## config.mk

```make
export PLATFORM = asap7
export DESIGN_NAME = video_fetch_ctrl
export DESIGN_NICKNAME = d
export VERILOG_FILES = /design/src/rtl/video_fetch_ctrl.sv
export SDC_FILE = /design/constraint.sdc
export NUM_CORES = 1
export LEC_CHECK = 0
export BUFFER_PORTS_ARGS = -buffer_cell BUFx4_ASAP7_75t_R
export CAP_MARGIN = 20
export CELL_PAD_IN_SITES_DETAIL_PLACEMENT = 1
export CELL_PAD_IN_SITES_GLOBAL_PLACEMENT = 1
export CORE_UTILIZATION = 30
export CORNER = TC
export DETAILED_ROUTE_END_ITERATION = 6
export PLACE_DENSITY = 0.59
export SLEW_MARGIN = 20
export SYNTH_ARGS = -nofsm -noshare
export SYNTH_HDL_FRONTEND = slang
export SYNTH_SLANG_ARGS = --single-unit
export TNS_END_PERCENT = 100
```

## constraint.sdc

```tcl
# times in ps, capacitances in fF
create_clock -name i_clk -period 800 [get_ports i_clk]
set_input_delay 40 -clock i_clk [delete_from_list [all_inputs] [get_ports i_clk]]
set_output_delay 40 -clock i_clk [all_outputs]
set_load 2 [all_outputs]
```

## src/rtl/video_fetch_ctrl.sv

```systemverilog
// Video fetch sequencer: issues per-window DRAM word requests, tracks outstanding reads, steers lane selects.
// Lane selects follow each strobe combinationally; fetch_stb/underrun are 1 clk after cycle_stb; requests stall when the queue is full.
module video_fetch_ctrl #(
  parameter int AW = 21,
  parameter int QD = 2
) (
  input  logic          i_clk,
  input  logic          i_res,
  input  logic [1:0]    i_mode,
  input  logic [AW-1:0] i_base_a,
  input  logic [AW-1:0] i_base_b,
  input  logic          i_line_start,
  input  logic          i_cycle_stb,
  input  logic          i_active,
  output logic          o_video_req,
  output logic [AW-1:0] o_video_addr,
  input  logic          i_video_next,
  input  logic          i_video_strobe,
  output logic [3:0]    o_f_sel,
  output logic [1:0]    o_b_sel,
  output logic          o_fetch_stb,
  output logic          o_underrun,
  output logic          o_busy
);
  localparam int QW = (QD > 1) ? $clog2(QD) : 1;
  localparam int CW = $clog2(QD + 1);

  typedef enum logic [1:0] {S_IDLE, S_REQ, S_WAIT, S_DONE} state_t;

  state_t        r_state, w_state_nxt;
  logic [5:0]    r_q [QD];
  logic [QW-1:0] r_wp, r_rp;
  logic [CW-1:0] r_cnt;
  logic [AW-1:0] r_ptr_a, r_ptr_b;
  logic [7:0]    r_col;
  logic          r_pidx;
  logic          r_ls_pend, r_ur_pend, r_ur_act;
  logic          r_fetch_stb, r_underrun;

  logic       w_is_b, w_last, w_empty, w_full, w_accept, w_pop, w_ptr_inc;
  logic [3:0] w_pf;
  logic [1:0] w_pb;
  logic       w_load, w_win, w_set_ls, w_set_ur;

  // Current plan entry: which stream and which lanes the next requested word feeds.
  always_comb begin
    w_is_b = 1'b0;
    w_pf   = 4'b0011;
    w_pb   = 2'b10;
    w_last = 1'b0;
    case (i_mode)
      2'd0: begin
        if (!r_pidx) begin
          w_pf = 4'b0001;
          w_pb = {1'b0, r_col[0]};
        end else begin
          w_is_b = 1'b1;
          w_pf   = 4'b0010;
          w_pb   = {r_col[0], 1'b0};
          w_last = 1'b1;
        end
      end
      2'd3: w_last = 1'b1;
      default: begin
        if (r_pidx) begin
          w_pf   = 4'b1100;
          w_pb   = 2'b00;
          w_last = 1'b1;
        end
      end
    endcase
  end

  assign w_empty      = (r_cnt == '0);
  assign w_full       = (r_cnt == CW'(QD));
  assign o_video_req  = (r_state == S_REQ) && !w_full;
  assign o_video_addr = w_is_b ? r_ptr_b : r_ptr_a;
  assign w_accept     = o_video_req && i_video_next;
  assign w_pop        = i_video_strobe && !w_empty;
  // ZX mode fetches each pixel/attr word for two consecutive columns.
  assign w_ptr_inc    = (i_mode != 2'd0) || r_col[0];
  assign {o_f_sel, o_b_sel} = w_empty ? 6'd0 : r_q[r_rp];
  assign o_fetch_stb  = r_fetch_stb;
  assign o_underrun   = r_underrun;
  assign o_busy       = (r_state != S_IDLE) || !w_empty;

  always_comb begin
    w_state_nxt = r_state;
    w_load      = 1'b0;
    w_win       = 1'b0;
    w_set_ls    = 1'b0;
    w_set_ur    = 1'b0;
    case (r_state)
      S_IDLE: begin
        if (i_line_start) begin
          w_load      = 1'b1;
          w_state_nxt = S_REQ;
        end
      end
      S_REQ: begin
        if (i_line_start) begin
          w_set_ls    = 1'b1;
          w_state_nxt = S_WAIT;
        end else if (i_cycle_stb) begin
          w_set_ur    = 1'b1;
          w_state_nxt = S_WAIT;
        end else if (w_accept && w_last) begin
          w_state_nxt = S_WAIT;
        end
      end
      S_WAIT: begin
        if (i_line_start) begin
          w_set_ls = 1'b1;
        end else if (i_cycle_stb) begin
          w_set_ur = 1'b1;
        end else if (w_empty) begin
          if (r_ls_pend) begin
            w_load      = 1'b1;
            w_state_nxt = S_REQ;
          end else if (r_ur_pend) begin
            w_win       = r_ur_act;
            w_state_nxt = r_ur_act ? S_REQ : S_IDLE;
          end else begin
            w_state_nxt = S_DONE;
          end
        end
      end
      S_DONE: begin
        if (i_line_start) begin
          w_load      = 1'b1;
          w_state_nxt = S_REQ;
        end else if (i_cycle_stb) begin
          w_win       = i_active;
          w_state_nxt = i_active ? S_REQ : S_IDLE;
        end
      end
      default: w_state_nxt = S_IDLE;
    endcase
  end

  always_ff @(posedge i_clk or posedge i_res) begin
    if (i_res) begin
      r_state     <= S_IDLE;
      r_fetch_stb <= 1'b0;
      r_underrun  <= 1'b0;
      r_ls_pend   <= 1'b0;
      r_ur_pend   <= 1'b0;
      r_ur_act    <= 1'b0;
    end else begin
      r_state     <= w_state_nxt;
      r_fetch_stb <= i_cycle_stb && (r_state != S_IDLE);
      r_underrun  <= w_set_ur;
      if (w_load || w_win || (w_state_nxt == S_IDLE)) begin
        r_ls_pend <= 1'b0;
        r_ur_pend <= 1'b0;
      end else begin
        if (w_set_ls) r_ls_pend <= 1'b1;
        if (w_set_ur) begin
          r_ur_pend <= 1'b1;
          r_ur_act  <= i_active;
        end
      end
    end
  end

  always_ff @(posedge i_clk or posedge i_res) begin
    if (i_res) begin
      r_ptr_a <= '0;
      r_ptr_b <= '0;
      r_col   <= '0;
      r_pidx  <= 1'b0;
    end else begin
      if (w_load) begin
        r_ptr_a <= i_base_a;
        r_ptr_b <= i_base_b;
        r_col   <= '0;
      end else begin
        if (w_win) r_col <= r_col + 8'd1;
        if (w_accept && w_ptr_inc) begin
          if (w_is_b) r_ptr_b <= r_ptr_b + 1'b1;
          else        r_ptr_a <= r_ptr_a + 1'b1;
        end
      end
      if (w_load || w_win)  r_pidx <= 1'b0;
      else if (w_accept)    r_pidx <= !w_last;
    end
  end

  // Outstanding-read queue; DRAM returns data in request order.
  always_ff @(posedge i_clk or posedge i_res) begin
    if (i_res) begin
      r_wp  <= '0;
      r_rp  <= '0;
      r_cnt <= '0;
    end else begin
      if (w_accept) r_wp <= (r_wp == QW'(QD - 1)) ? '0 : r_wp + 1'b1;
      if (w_pop)    r_rp <= (r_rp == QW'(QD - 1)) ? '0 : r_rp + 1'b1;
      case ({w_accept, w_pop})
        2'b10:   r_cnt <= r_cnt + 1'b1;
        2'b01:   r_cnt <= r_cnt - 1'b1;
        default: r_cnt <= r_cnt;
      endcase
    end
  end

  always_ff @(posedge i_clk) begin
    if (w_accept) r_q[r_wp] <= {w_pf, w_pb};
  end

endmodule

```

==> flow_summary_export.csv, run 1 <==
group,metric,value,unit
sta,setup_tns,0,ps
grt,track_usage,0.07165,
routing,vias,5044,
sta,final_period_minus_worst_setup_slack,401.9,ps
power_and_ir_drop,cellLeakagePower,0.05379,uW
critical_path,worstSetupEndpointType,"output port",
power_and_ir_drop,vdd_drop_max,2233,uV
synthesis,fraction_of_the_yosys_area_taken_by_sequential_cells,0.3707,
placed_design,numPlacedInstances,698,
clocking,htree_depth,3,
routing,routed_wire_length_per_instance,2.265,um
run_status,result_of_the_run,"finished, final reports clean",
synthesis,post_synth.cell_area_avg,0.1322,sq um
critical_path,critical-path-slowest-cell,"OR3x1_ASAP7_75t_R",
critical_path,cp.required,760,ps
placed_design,dp_hpwl,1.199,mm
synthesis,synthCells,485,
sta,slew_viol_final,0,
critical_path,critical_path_arrival,362,ps
routing,drc_errors,0,
placed_design,dp_slack,434.2,ps
critical_path,cpPeakStageDelay,107,ps
grt,largest_net_degree_at_the_start_of_global_routing,57,
grt,first_global_vias,4734,
clocking,cts-root-to-sink-buffers,2,
sta,finalHoldWorstSlack,5.230,ps
floorplan,core_region_area,208.6,sq um
critical_path,timing.critical_path.from_type,"flop",
layout,final.fill_count,1273,
layout,areaGrowthSynthToFinish,21.63,%
layout,finalNetCount,658,
floorplan,dieHeight,16.62,um
sta,slew_headroom,0.3196,
sta,finClkSkew,4.351,ps
critical_path,timing.setup.critical_path_class,"flop to output port",
routing,antenna_left,0,
synthesis,netlist.area_leader.share,0.3252,
layout,postLayoutCoreUtil,0.3737,
synthesis,yosys.area.top_type,"DFFASRHQNx1_ASAP7_75t_R",
floorplan,die_width,16.62,um
sta,grt_setup_unrepaired,"false",
floorplan,die-area,276.2,sq um
grt,grt_first_pass_wirelength,2.520,mm
sta,timing_hold_violations_final,0,
layout,insertedDiodeCount,0,
synthesis,ys_ff_latch,65,
synthesis,synth.distinct_cells,37,
clocking,cts_setup_buffers,0,
synthesis,asr_flop_ratio_synth,0.8462,
job,drv.max_cap_violation_count,0,
critical_path,worstPathMaxFanout,25,
critical_path,crit_chain,"OR3x1 > AND2x2 > AOI21x1 > BUFx4",
placed_design,place.port_buffers,81,
sta,period_share,0.5024,
layout,final-instance-count-excl-fill,718,
routing,first_iter_violations,130,
clocking,clk_pin_slew_worst_paths,25,ps
sta,setup_viol,0,
synthesis,synth_area_leaders,"DFFASRHQNx1_ASAP7_75t_R, NAND2x1_ASAP7_75t_R, OA21x2_ASAP7_75t_R",
clocking,numCtsBuffers,9,
synthesis,warning_count_from_the_yosys_run,1,
floorplan,core.rowCount,53,
placed_design,gpl.final_weighted_congestion,0.5530,
clocking,sinks_on_the_clock_net,65,
sta,setup_ws,398.1,ps
routing,drt_wl_total,1.626,mm
floorplan,initial_core_util,0.3073,
worst_hold_path,hold_depth,2,
clocking,tritoncts,"built",
power_and_ir_drop,total_power_divided_by_cell_area,8029,mW/mm^2
clocking,worst_skew_pair.late_latency,65,ps
grt,grt.overflow.total,0,
layout,drive_gt1_frac,0.3382,
routing,detail_route.first_pass.iterations,4,
floorplan,boundaryPins,82,
clocking,clk_root_buffer_cell,"BUFx4_ASAP7_75t_R",
synthesis,synthFlopType,"DFFASRHQNx1_ASAP7_75t_R",
routing,routed_via_density,7.025,
synthesis,post_synth_instance_area,64.11,sq um
worst_hold_path,worst_hold_path_type,"primary input to flop",
sta,tightest_slew,217.7,ps
sta,maxClockFrequency,2.488,GHz
critical_path,reg2reg_depth,5,
-- cell families after synthesis --
logic type             synth area share
XOR/XNOR                        0.03502
AO/OA/AOI/OAI                    0.2338
AND/OR/NAND/NOR                  0.2879
flip-flops                       0.3707
other                         0.0006823
buffers and inverters           0.07187
-- power breakdown --
part,internal (uW),switching (uW)
Clock,36.2,41.1
Sequential,164,65.3
Combinational,168,151
Total,368,258
-- cell usage after synthesis (2+ instances only) --
cell type                number
OR2x2_ASAP7_75t_R             8
DFFHQNx1_ASAP7_75t_R         10
NOR2x1_ASAP7_75t_R           32
OA21x2_ASAP7_75t_R           31
OAI21x1_ASAP7_75t_R           7
OA211x2_ASAP7_75t_R           8
AND3x1_ASAP7_75t_R           13
AND2x2_ASAP7_75t_R           28
XOR2x2_ASAP7_75t_R            3
AO31x2_ASAP7_75t_R            8
AOI211x1_ASAP7_75t_R          3
NAND3x1_ASAP7_75t_R           2
NAND2x1_ASAP7_75t_R          41
AO22x1_ASAP7_75t_R            3
OR4x2_ASAP7_75t_R             2
AO221x1_ASAP7_75t_R          18
DFFASRHQNx1_ASAP7_75t_R      55
XNOR2x2_ASAP7_75t_R          11
BUFx2_ASAP7_75t_R            30
OR5x1_ASAP7_75t_R             6
INVx1_ASAP7_75t_R            54
AND4x1_ASAP7_75t_R           18
AO32x1_ASAP7_75t_R            2
AOI21x1_ASAP7_75t_R           8
OR4x1_ASAP7_75t_R            11
AO21x1_ASAP7_75t_R           30
AND5x1_ASAP7_75t_R           11
OR3x1_ASAP7_75t_R            23
-- placed cells by master (no fill, tap or decap), types with 10 or more instances in the layout --
cell	netlist	final
OA21x2_ASAP7_75t_R	31	31
XNOR2x2_ASAP7_75t_R	11	11
AND2x2_ASAP7_75t_R	28	28
BUFx4_ASAP7_75t_R	0	90
DFFHQNx1_ASAP7_75t_R	10	10
AND4x1_ASAP7_75t_R	18	18
OR3x1_ASAP7_75t_R	23	23
AND3x1_ASAP7_75t_R	13	13
NAND2x1_ASAP7_75t_R	41	41
NOR2x1_ASAP7_75t_R	32	32
OR4x1_ASAP7_75t_R	11	11
DFFASRHQNx1_ASAP7_75t_R	55	55
AO21x1_ASAP7_75t_R	30	30
INVx1_ASAP7_75t_R	54	53
AND5x1_ASAP7_75t_R	11	11
TIEHIx1_ASAP7_75t_R	1	55
AO221x1_ASAP7_75t_R	18	18
-- metrics by stage --
stage	power [uW]	cell area, sq um
6_report	626.0	77.97
5_1_grt	653.0	77.97
4_1_cts	630.3	77.76
3_5_place_dp	553.2	75.83
3_3_place_gp	549.8	75.83
2_1_floorplan	478.2	66.47
-- flip-flops by register name, summed over array words and instances (netlist names), 2 cells and up --
| signal | flops |
|---|---|
| r_cnt | 2 |
| r_ptr_a | 21 |
| r_state | 2 |
| r_q | 10 |
| r_ptr_b | 21 |
-- per-layer routing --
metal,wire [um],up-vias,share of wire,global-route usage
M2,731,2874,0.45,0.1749
M1,-,1906,-,-
M6,0,0,0,0
M3,748,208,0.46,0.1335
M5,57,0,0.035,0.02345
M7,0,-,0,0
M4,89,56,0.055,0.01941
-- worst paths after layout --
kind / startpoint / to / slack (ps)
min in group asynchronous: i_res / o_underrun$_DFF_PP0_ / 24
worst max register to register: r_cnt[0]$_DFFE_PP0P_ / r_ptr_a[16]$_DFFE_PP0P_ / 431
worst max-delay path: r_pidx$_DFFE_PP0P_ / o_video_addr[17] / 398
worst min register to register: r_q[0][4]$_DFFE_PP_ / r_q[0][4]$_DFFE_PP_ / 54
max in group asynchronous: i_res / r_ptr_b[14]$_DFFE_PP0P_ / 711
worst min-delay path: i_base_a[6] / r_ptr_a[6]$_DFFE_PP0P_ / 5
-- layout make-up --
| cell class | count | area [sq um] | share of cell area |
|---|---|---|---|
| flip-flops and latches | 65 | 23.77 | 0.3048 |
| multi-input cells | 334 | 35.69 | 0.4577 |
| clock buffers | 10 | 1.356 | 0.01739 |
| inverters | 55 | 2.435 | 0.03123 |
| tie cells | 55 | 2.406 | 0.03085 |
| well taps | 106 | 3.091 | 0.03964 |
| clock inverters | 6 | 0.4957 | 0.006358 |
| repair buffers | 87 | 8.733 | 0.1120 |
-- critical path, delay by kind of cell, from the launching register on --
| kind | cells | cell delay (ps) |
|---|---|---|
| AND/OR/NAND/NOR | 2 | 161 |
| flip-flops | 1 | 83 |
| buffers and inverters | 1 | 29 |
| AO/OA/AOI/OAI | 1 | 13 |
-- what timing repair did --
| item | in CTS | in global routing |
|---|---|---|
| resized for setup | 0 | 0 |
| endpoints found under the hold margin | 1 | 3 |
| hold buffers | 1 | 3 |
| endpoints found under the setup margin | 0 | 0 |
(Power assumes the default switching activity.)
==> run 2, diff against run 1 <==
Settings changed: ABC_AREA from default to 1, PLACE_DENSITY 0.59 to 0.61.
Clock period 800 ps to 330 ps, I/O delays scaled along.
==> run 2 against run 1 <==
Design area increased by 17%. Sequential share of layout area decreased by 4.4 points. Die area increased by 4.5%. Power increased to 2.9 times the previous value. Sequential power increased by 120%. Cell count increased by 22%. Clock skew increased by 0.40 ps. Worst setup slack got worse by 390 ps. Area after synthesis increased by 5.2%. Routed wire length increased by 5.5%. Critical endpoint is now r_ptr_a[4]$_DFFE_PP0P_. Largest cell class unchanged. Highest routed layer unchanged.
==> flow_summary_export.csv, run 2 <==
group,metric,value,unit
grt,track_usage,0.07501,
sta,slew_viol_final,0,
clocking,clk_root_buffer_cell,"BUFx4_ASAP7_75t_R",
synthesis,netlist.area_leader.share,0.3093,
synthesis,synthFlopType,"DFFASRHQNx1_ASAP7_75t_R",
worst_hold_path,worst_hold_path_type,"primary input to flop",
clocking,tritoncts,"built",
power_and_ir_drop,cellLeakagePower,0.06782,uW
sta,slew_headroom,0.4752,
critical_path,worstSetupStartpoint,"r_state[1]$_DFF_PP0_",
run_status,result_of_the_run,"finished, final reports clean",
layout,finalNetCount,814,
placed_design,dp_hpwl,1.358,mm
critical_path,cpPeakStageDelay,74,ps
routing,first_iter_violations,59,
synthesis,fraction_of_the_yosys_area_taken_by_sequential_cells,0.3525,
placed_design,place.port_buffers,81,
critical_path,timing.setup.critical_path_class,"flop to flop",
synthesis,synth_most_common_cell,"NOR2x1_ASAP7_75t_R",
layout,largest_registers,"r_ptr_a: 21 flops, r_ptr_b: 21 flops, r_q: 10 flops",
power_and_ir_drop,total_power_divided_by_cell_area,19680,mW/mm^2
routing,drc_errors,0,
clocking,htree_depth,3,
routing,routed_wire_length_per_instance,1.954,um
critical_path,worstPathMaxFanout,24,
grt,largest_net_degree_at_the_start_of_global_routing,35,
critical_path,crit_chain,"INVx2 > NAND2x1 > NAND2x1 > NOR2x1 > AOI21x1 > INVx3 > BUFx10 > AOI21x1 > INVx1 > AOI21x1",
placed_design,numPlacedInstances,780,
layout,final-instance-count-excl-fill,878,
synthesis,ys_ff_latch,65,
placed_design,gpl.final_weighted_congestion,0.5569,
sta,tightest_slew,167.9,ps
grt,grt_first_pass_wirelength,2.740,mm
sta,maxClockFrequency,3.065,GHz
grt,first_global_vias,5541,
clocking,clk_pin_slew_worst_paths,25,ps
floorplan,boundaryPins,82,
synthesis,post_synth_instance_area,67.42,sq um
sta,setup_ws,3.774,ps
power_and_ir_drop,post_layout_total_power,1795,uW
floorplan,core_region_area,222.1,sq um
sta,period_share,0.9886,
critical_path,worstSetupEndpointType,"flop",
sta,final_period_minus_worst_setup_slack,326.2,ps
critical_path,cp_common_cell,"AOI21x1_ASAP7_75t_R",
floorplan,die-area,288.7,sq um
floorplan,initial_core_util,0.3035,
routing,routed_via_density,6.210,
synthesis,asr_flop_ratio_synth,0.8462,
critical_path,timing.critical_path.from_type,"flop",
clocking,worst_skew_pair.late_latency,64,ps
layout,final_cell_mix,"BUFx4_ASAP7_75t_R, BUFx2_ASAP7_75t_R, NOR2x1_ASAP7_75t_R, INVx1_ASAP7_75t_R, AO21x1_ASAP7_75t_R",
synthesis,synth.distinct_cells,36,
routing,antenna_left,0,
synthesis,post_synth.cell_area_avg,0.1279,sq um
sta,timing_hold_violations_final,0,
floorplan,die_width,16.99,um
critical_path,cp.required,376,ps
placed_design,dp_slack,4.514,ps
job,drv.max_cap_violation_count,0,
layout,areaGrowthSynthToFinish,35.34,%
critical_path,cp_delay_by_family_top,"buffers and inverters",
layout,insertedDiodeCount,0,
critical_path,timing.rr.start,"r_state[1]$_DFF_PP0_",
routing,drt_wl_total,1.716,mm
clocking,sinks_on_the_clock_net,65,
sta,setup_viol,0,
synthesis,synth_area_leaders,"DFFASRHQNx1_ASAP7_75t_R, NOR2x1_ASAP7_75t_R, AO21x1_ASAP7_75t_R",
critical_path,critical_path_arrival,373,ps
synthesis,netlist_top_cells_count,"NOR2x1_ASAP7_75t_R, INVx1_ASAP7_75t_R, AO21x1_ASAP7_75t_R, DFFASRHQNx1_ASAP7_75t_R, NAND2x1_ASAP7_75t_R",
routing,vias,5452,
synthesis,yosys.area.top_type,"DFFASRHQNx1_ASAP7_75t_R",
layout,postLayoutCoreUtil,0.4108,
sta,setup_tns,0,ps
floorplan,dieHeight,16.99,um
synthesis,synthCells,527,
worst_hold_path,worst_hold_startpoint,"i_line_start",
power_and_ir_drop,vdd_drop_max,6345,uV
layout,layout_commonest_cell,"BUFx4_ASAP7_75t_R",
sta,finClkSkew,4.755,ps
clocking,numCtsBuffers,9,
routing,detail_route.first_pass.iterations,4,
clocking,cts-root-to-sink-buffers,2,
grt,grt.overflow.total,0,
synthesis,warning_count_from_the_yosys_run,1,
floorplan,core.rowCount,55,
critical_path,timing.reg2reg.setup_slack,4,ps
layout,drive_gt1_frac,0.3620,
critical_path,critical-path-slowest-cell,"DFFASRHQNx1_ASAP7_75t_R",
critical_path,cp_num_buf_inv,4,
sta,grt_setup_unrepaired,"true",
-- run 2: changes by cell type after synthesis, moves of 11 or more --
cell	previous run	this run
OR3x1_ASAP7_75t_R	23	9
AND4x1_ASAP7_75t_R	18	1
AO21x1_ASAP7_75t_R	30	56
AO221x1_ASAP7_75t_R	18	0
AND5x1_ASAP7_75t_R	11	0
AOI21x1_ASAP7_75t_R	8	37
BUFx2_ASAP7_75t_R	30	13
NOR2x1_ASAP7_75t_R	32	71
OAI21x1_ASAP7_75t_R	7	37
OR4x1_ASAP7_75t_R	11	0
-- run 2: cell type report --
class                           count  area [sq um]
Multi-Input combinational cell    374         38.87
Tie cell                           55         2.406
Clock inverter                      3        0.2479
Timing Repair Buffer              192         17.39
Clock buffer                       13         2.347
Tap cell                          110         3.208
Inverter                           66         3.003
Sequential cell                    65         23.77
Fill cell                        1463         130.9
-- run 2: layer usage --
layer  GRT usage  routed length (um)
M7             0                   0
M6             0                   0
M5       0.01225                  34
M4       0.02434                 116
M3        0.1628                 894
M2        0.1632                 671
-- run 2: where the power goes --
part           switching, uW  internal, uW
Clock                   96.9           149
Sequential               107           405
Combinational            553           485
Total                    757          1040
-- run 2: through the flow --
stage / hold slack [ps] / instance area [sq um]
2_1_floorplan: 19.43 / 69.78
3_3_place_gp: 47.44 / 82.32
3_5_place_dp: 47.17 / 82.32
4_1_cts: 0.06638 / 90.48
5_1_grt: 1.190 / 91.24
6_report: 3.962 / 91.24
-- run 2: cells by family (layout without fill, tap and decap cells) --
kind of cell / Yosys count / after routing / share of synthesized area
xor gates and xnor gates: 6 / 6 / 0.01427
DFF: 65 / 65 / 0.3525
and+or+nand+nor: 195 / 195 / 0.2783
other: 1 / 55 / 0.0006488
buffers and inverters: 87 / 274 / 0.07115
AOI/OAI and AO/OA: 173 / 173 / 0.2831
-- run 2: worst reg2reg max path, delay by kind of cell, from the launching register on --
family / cells / stage delay [ps]
buf+inv: 4 / 95
simple gates: 3 / 60
flops: 1 / 74
compound gates: 3 / 81
-- run 2: worst paths after layout --
| path | endpoint | cells past startpoint |
|---|---|---|
| setup / recovery | r_ptr_a[4]$_DFFE_PP0P_ | 10 |
| hold / removal | r_ls_pend$_DFFE_PP0P_ | 4 |
| setup reg to reg | r_ptr_a[4]$_DFFE_PP0P_ | 10 |
| hold reg to reg | r_ptr_b[14]$_DFFE_PP0P_ | 1 |
| max in group asynchronous | r_ptr_b[5]$_DFFE_PP0P_ | 4 |
| min in group asynchronous | r_rp$_DFFE_PP0P_ | 3 |
-- run 2: repair_timing --
action / 4_1_cts / 5_1_grt
setup buffers: 1 / 3
pin swaps: 0 / 4
hold buffers: 74 / 4
setup endpoints to repair: 9 / 35
resized for setup: 2 / 6
endpoints found under the hold margin: 78 / 4
==> run 3, diff against run 2 <==
Settings changed: GPL_TIMING_DRIVEN from default to 0, PLACE_DENSITY 0.61 to default, PLACE_DENSITY_LB_ADDON from default to 0.1.
==> run 3 against run 2 <==
Worst setup slack better by 9.7 ps. Clock skew up 0.25 ps. Design area down 0.16%. Sequential power about the same. Fmax up 3.1%. Die area unchanged. Core utilization down 0.066 points. Via count up 0.26%. Cell count up 0.11%. First-iteration DRC count unchanged. Highest routed layer unchanged. Register-to-register slack better by 9.7 ps. Non-clock buffer count up 1.
==> flow_summary_export.csv, run 3 (synthesis results as in run 2) <==
group,metric,value,unit
layout,largest_registers,"r_ptr_a: 21 flops, r_ptr_b: 21 flops, r_q: 10 flops",
critical_path,timing.rr.start,"r_cnt[1]$_DFFE_PP0P_",
floorplan,dieHeight,16.99,um
power_and_ir_drop,comb_power_share,0.595,
critical_path,reg2reg_depth,9,
power_and_ir_drop,cellLeakagePower,0.06669,uW
layout,final.fill_count,1476,
floorplan,initial_core_util,0.3035,
floorplan,core_region_area,222.1,sq um
critical_path,critical_path_arrival,364,ps
power_and_ir_drop,total_power_divided_by_cell_area,19180,mW/mm^2
clocking,numCtsBuffers,9,
worst_hold_path,worst_hold_startpoint,"i_mode[1]",
routing,drc_errors,0,
floorplan,boundaryPins,82,
layout,drive_gt1_frac,0.3654,
routing,routed_via_density,6.218,
sta,slew_headroom,0.7199,
sta,tightest_slew,89.63,ps
clocking,sinks_on_the_clock_net,65,
grt,grt_first_pass_wirelength,2.936,mm
layout,insertedDiodeCount,0,
power_and_ir_drop,p_sw,759.8,uW
layout,layout_commonest_cell,"BUFx4_ASAP7_75t_R",
job,drv.max_cap_violation_count,0,
sta,grt_setup_unrepaired,"false",
critical_path,timing.setup.critical_path_class,"flop to flop",
routing,drt_wl_total,1.876,mm
clocking,clk_pin_slew_worst_paths,24,ps
critical_path,cp.required,377,ps
routing,routed_wire_length_per_instance,2.134,um
clocking,htree_depth,3,
routing,antenna_left,0,
critical_path,worstPathMaxFanout,10,
critical_path,r2r-end,"r_ptr_a[8]$_DFFE_PP0P_",
sta,setup_ws,13.44,ps
routing,detail_route.first_pass.iterations,2,
critical_path,worstSetupEndpointType,"flop",
power_and_ir_drop,power_report.internal_total,987.4,uW
worst_hold_path,worst_hold_path_type,"primary input to flop",
clocking,tritoncts,"built",
clocking,cts-root-to-sink-buffers,2,
grt,track_usage,0.08288,
routing,first_iter_violations,59,
worst_hold_path,hold_depth,3,
sta,setup_tns,0,ps
placed_design,place.port_buffers,81,
layout,final_cell_mix,"BUFx4_ASAP7_75t_R, BUFx2_ASAP7_75t_R, NOR2x1_ASAP7_75t_R, INVx1_ASAP7_75t_R, AO21x1_ASAP7_75t_R",
power_and_ir_drop,pwr-share-clk,0.113,
routing,vias,5466,
clocking,worst_skew_pair.late_latency,66,ps
critical_path,timing.critical_path.from_type,"flop",
clocking,clk_root_buffer_cell,"BUFx4_ASAP7_75t_R",
sta,finalHoldWorstSlack,5.882,ps
power_and_ir_drop,power.switching_fraction,0.4348,
sta,timing_hold_violations_final,0,
grt,grt.overflow.total,0,
placed_design,dp_slack,-17.45,ps
grt,largest_net_degree_at_the_start_of_global_routing,22,
floorplan,die-area,288.7,sq um
power_and_ir_drop,vdd_drop_max,4289,uV
layout,postLayoutCoreUtil,0.4101,
critical_path,timing.reg2reg.setup_slack,13,ps
placed_design,dpl_cell_area,81.85,sq um
grt,first_global_vias,5680,
layout,areaGrowthSynthToFinish,35.12,%
sta,final_period_minus_worst_setup_slack,316.6,ps
placed_design,gpl.final_weighted_congestion,0.5450,
floorplan,die_width,16.99,um
power_and_ir_drop,pwr-share-seq,0.292,
sta,setup_viol,0,
sta,maxClockFrequency,3.159,GHz
sta,slew_viol_final,0,
layout,final_cell_area,91.10,sq um
sta,period_share,0.9593,
sta,finClkSkew,5.009,ps
floorplan,core.rowCount,55,
layout,finalNetCount,815,
placed_design,dp_hpwl,1.425,mm
worst_hold_path,hold_path_end,"r_q[1][4]$_DFFE_PP_",
run_status,result_of_the_run,"finished, final reports clean",
-- run 3: changes by cell type in the layout (fill, tap and decap cells not counted), moves of 2 or more --
cell,previous run,this run
BUFx2_ASAP7_75t_R,78,89
NAND3x2_ASAP7_75t_R,1,3
BUFx3_ASAP7_75t_R,25,14
NAND3x1_ASAP7_75t_R,9,7
INVx3_ASAP7_75t_R,3,5
BUFx24_ASAP7_75t_R,3,1
-- run 3: how the worst max path moves through the flow --
stage	startpoint	endpoint	slack, ps	cells past startpoint
2_1_floorplan	r_state[0]$_DFF_PP0_	r_ptr_a[5]$_DFFE_PP0P_	26	10
3_3_place_gp	r_state[1]$_DFF_PP0_	r_ptr_b[13]$_DFFE_PP0P_	-19	10
3_5_place_dp	r_state[1]$_DFF_PP0_	r_ptr_b[13]$_DFFE_PP0P_	-17	10
4_1_cts	r_state[1]$_DFF_PP0_	r_ptr_a[8]$_DFFE_PP0P_	0.4	10
5_1_grt	r_cnt[0]$_DFFE_PP0P_	r_ptr_b[2]$_DFFE_PP0P_	2	9
6_report	r_cnt[1]$_DFFE_PP0P_	r_ptr_a[8]$_DFFE_PP0P_	13	9
-- run 3: timing repair --
action,in CTS,in global routing
pin swaps,0,1
resized for setup,13,7
hold buffers,78,2
setup buffers,5,5
endpoints found under the hold margin,61,2
setup endpoints to repair,53,41
-- run 3: worst max-delay path, stage by stage, from the launching register on --
cell and delay [ps]:
DFFASRHQNx1_ASAP7_75t_R 76, AND2x2_ASAP7_75t_R 38, NAND2x1_ASAP7_75t_R 20, NOR2x1_ASAP7_75t_R 24, AOI21x1_ASAP7_75t_R 27, BUFx6f_ASAP7_75t_R 29
BUFx6f_ASAP7_75t_R 27, OAI21x1_ASAP7_75t_R 20, OAI21x1_ASAP7_75t_R 11, OA21x2_ASAP7_75t_R 22
-- run 3: layout make-up --
| class | count | area [sq um] | area share |
|---|---|---|---|
| clock inverters | 3 | 0.2187 | 0.002401 |
| repair buffers | 173 | 15.56 | 0.1708 |
| clock buffers | 13 | 1.750 | 0.01921 |
| tie cells | 55 | 2.406 | 0.02641 |
| well taps | 110 | 3.208 | 0.03521 |
| multi-input cells | 374 | 39.13 | 0.4296 |
| plain buffers | 20 | 2.041 | 0.02241 |
| inverters | 66 | 3.018 | 0.03313 |
| flip-flops and latches | 65 | 23.77 | 0.2609 |
-- run 3: layer usage --
layer  part of all wire  global-route usage  vias to the layer above  routed length, um
M1                    -                   -                     2155                  -
M2                 0.40              0.1822                     3063                755
M3                 0.52              0.1786                      190                968
M4                0.052             0.02117                       58                 98
M5                0.028             0.01880                        0                 53
M6                    0                   0                        0                  0
M7                    0                   0                        -                  0
-- run 3: stage by stage --
step                      std cells  total power, uW
after floorplan                 581             1276
after global placement          772             1507
final                           879             1747
after global routing            879             1825
after CTS                       873             1746
after detailed placement        774             1518
-- run 3: power groups by stage --
stage	Sequential (uW)	Combinational [uW]	Clock, uW
final	510	1040	197
after global routing	519	1100	210
after CTS	511	1040	200
after detailed placement	523	996	0
after global placement	521	986	0
after floorplan	508	769	0
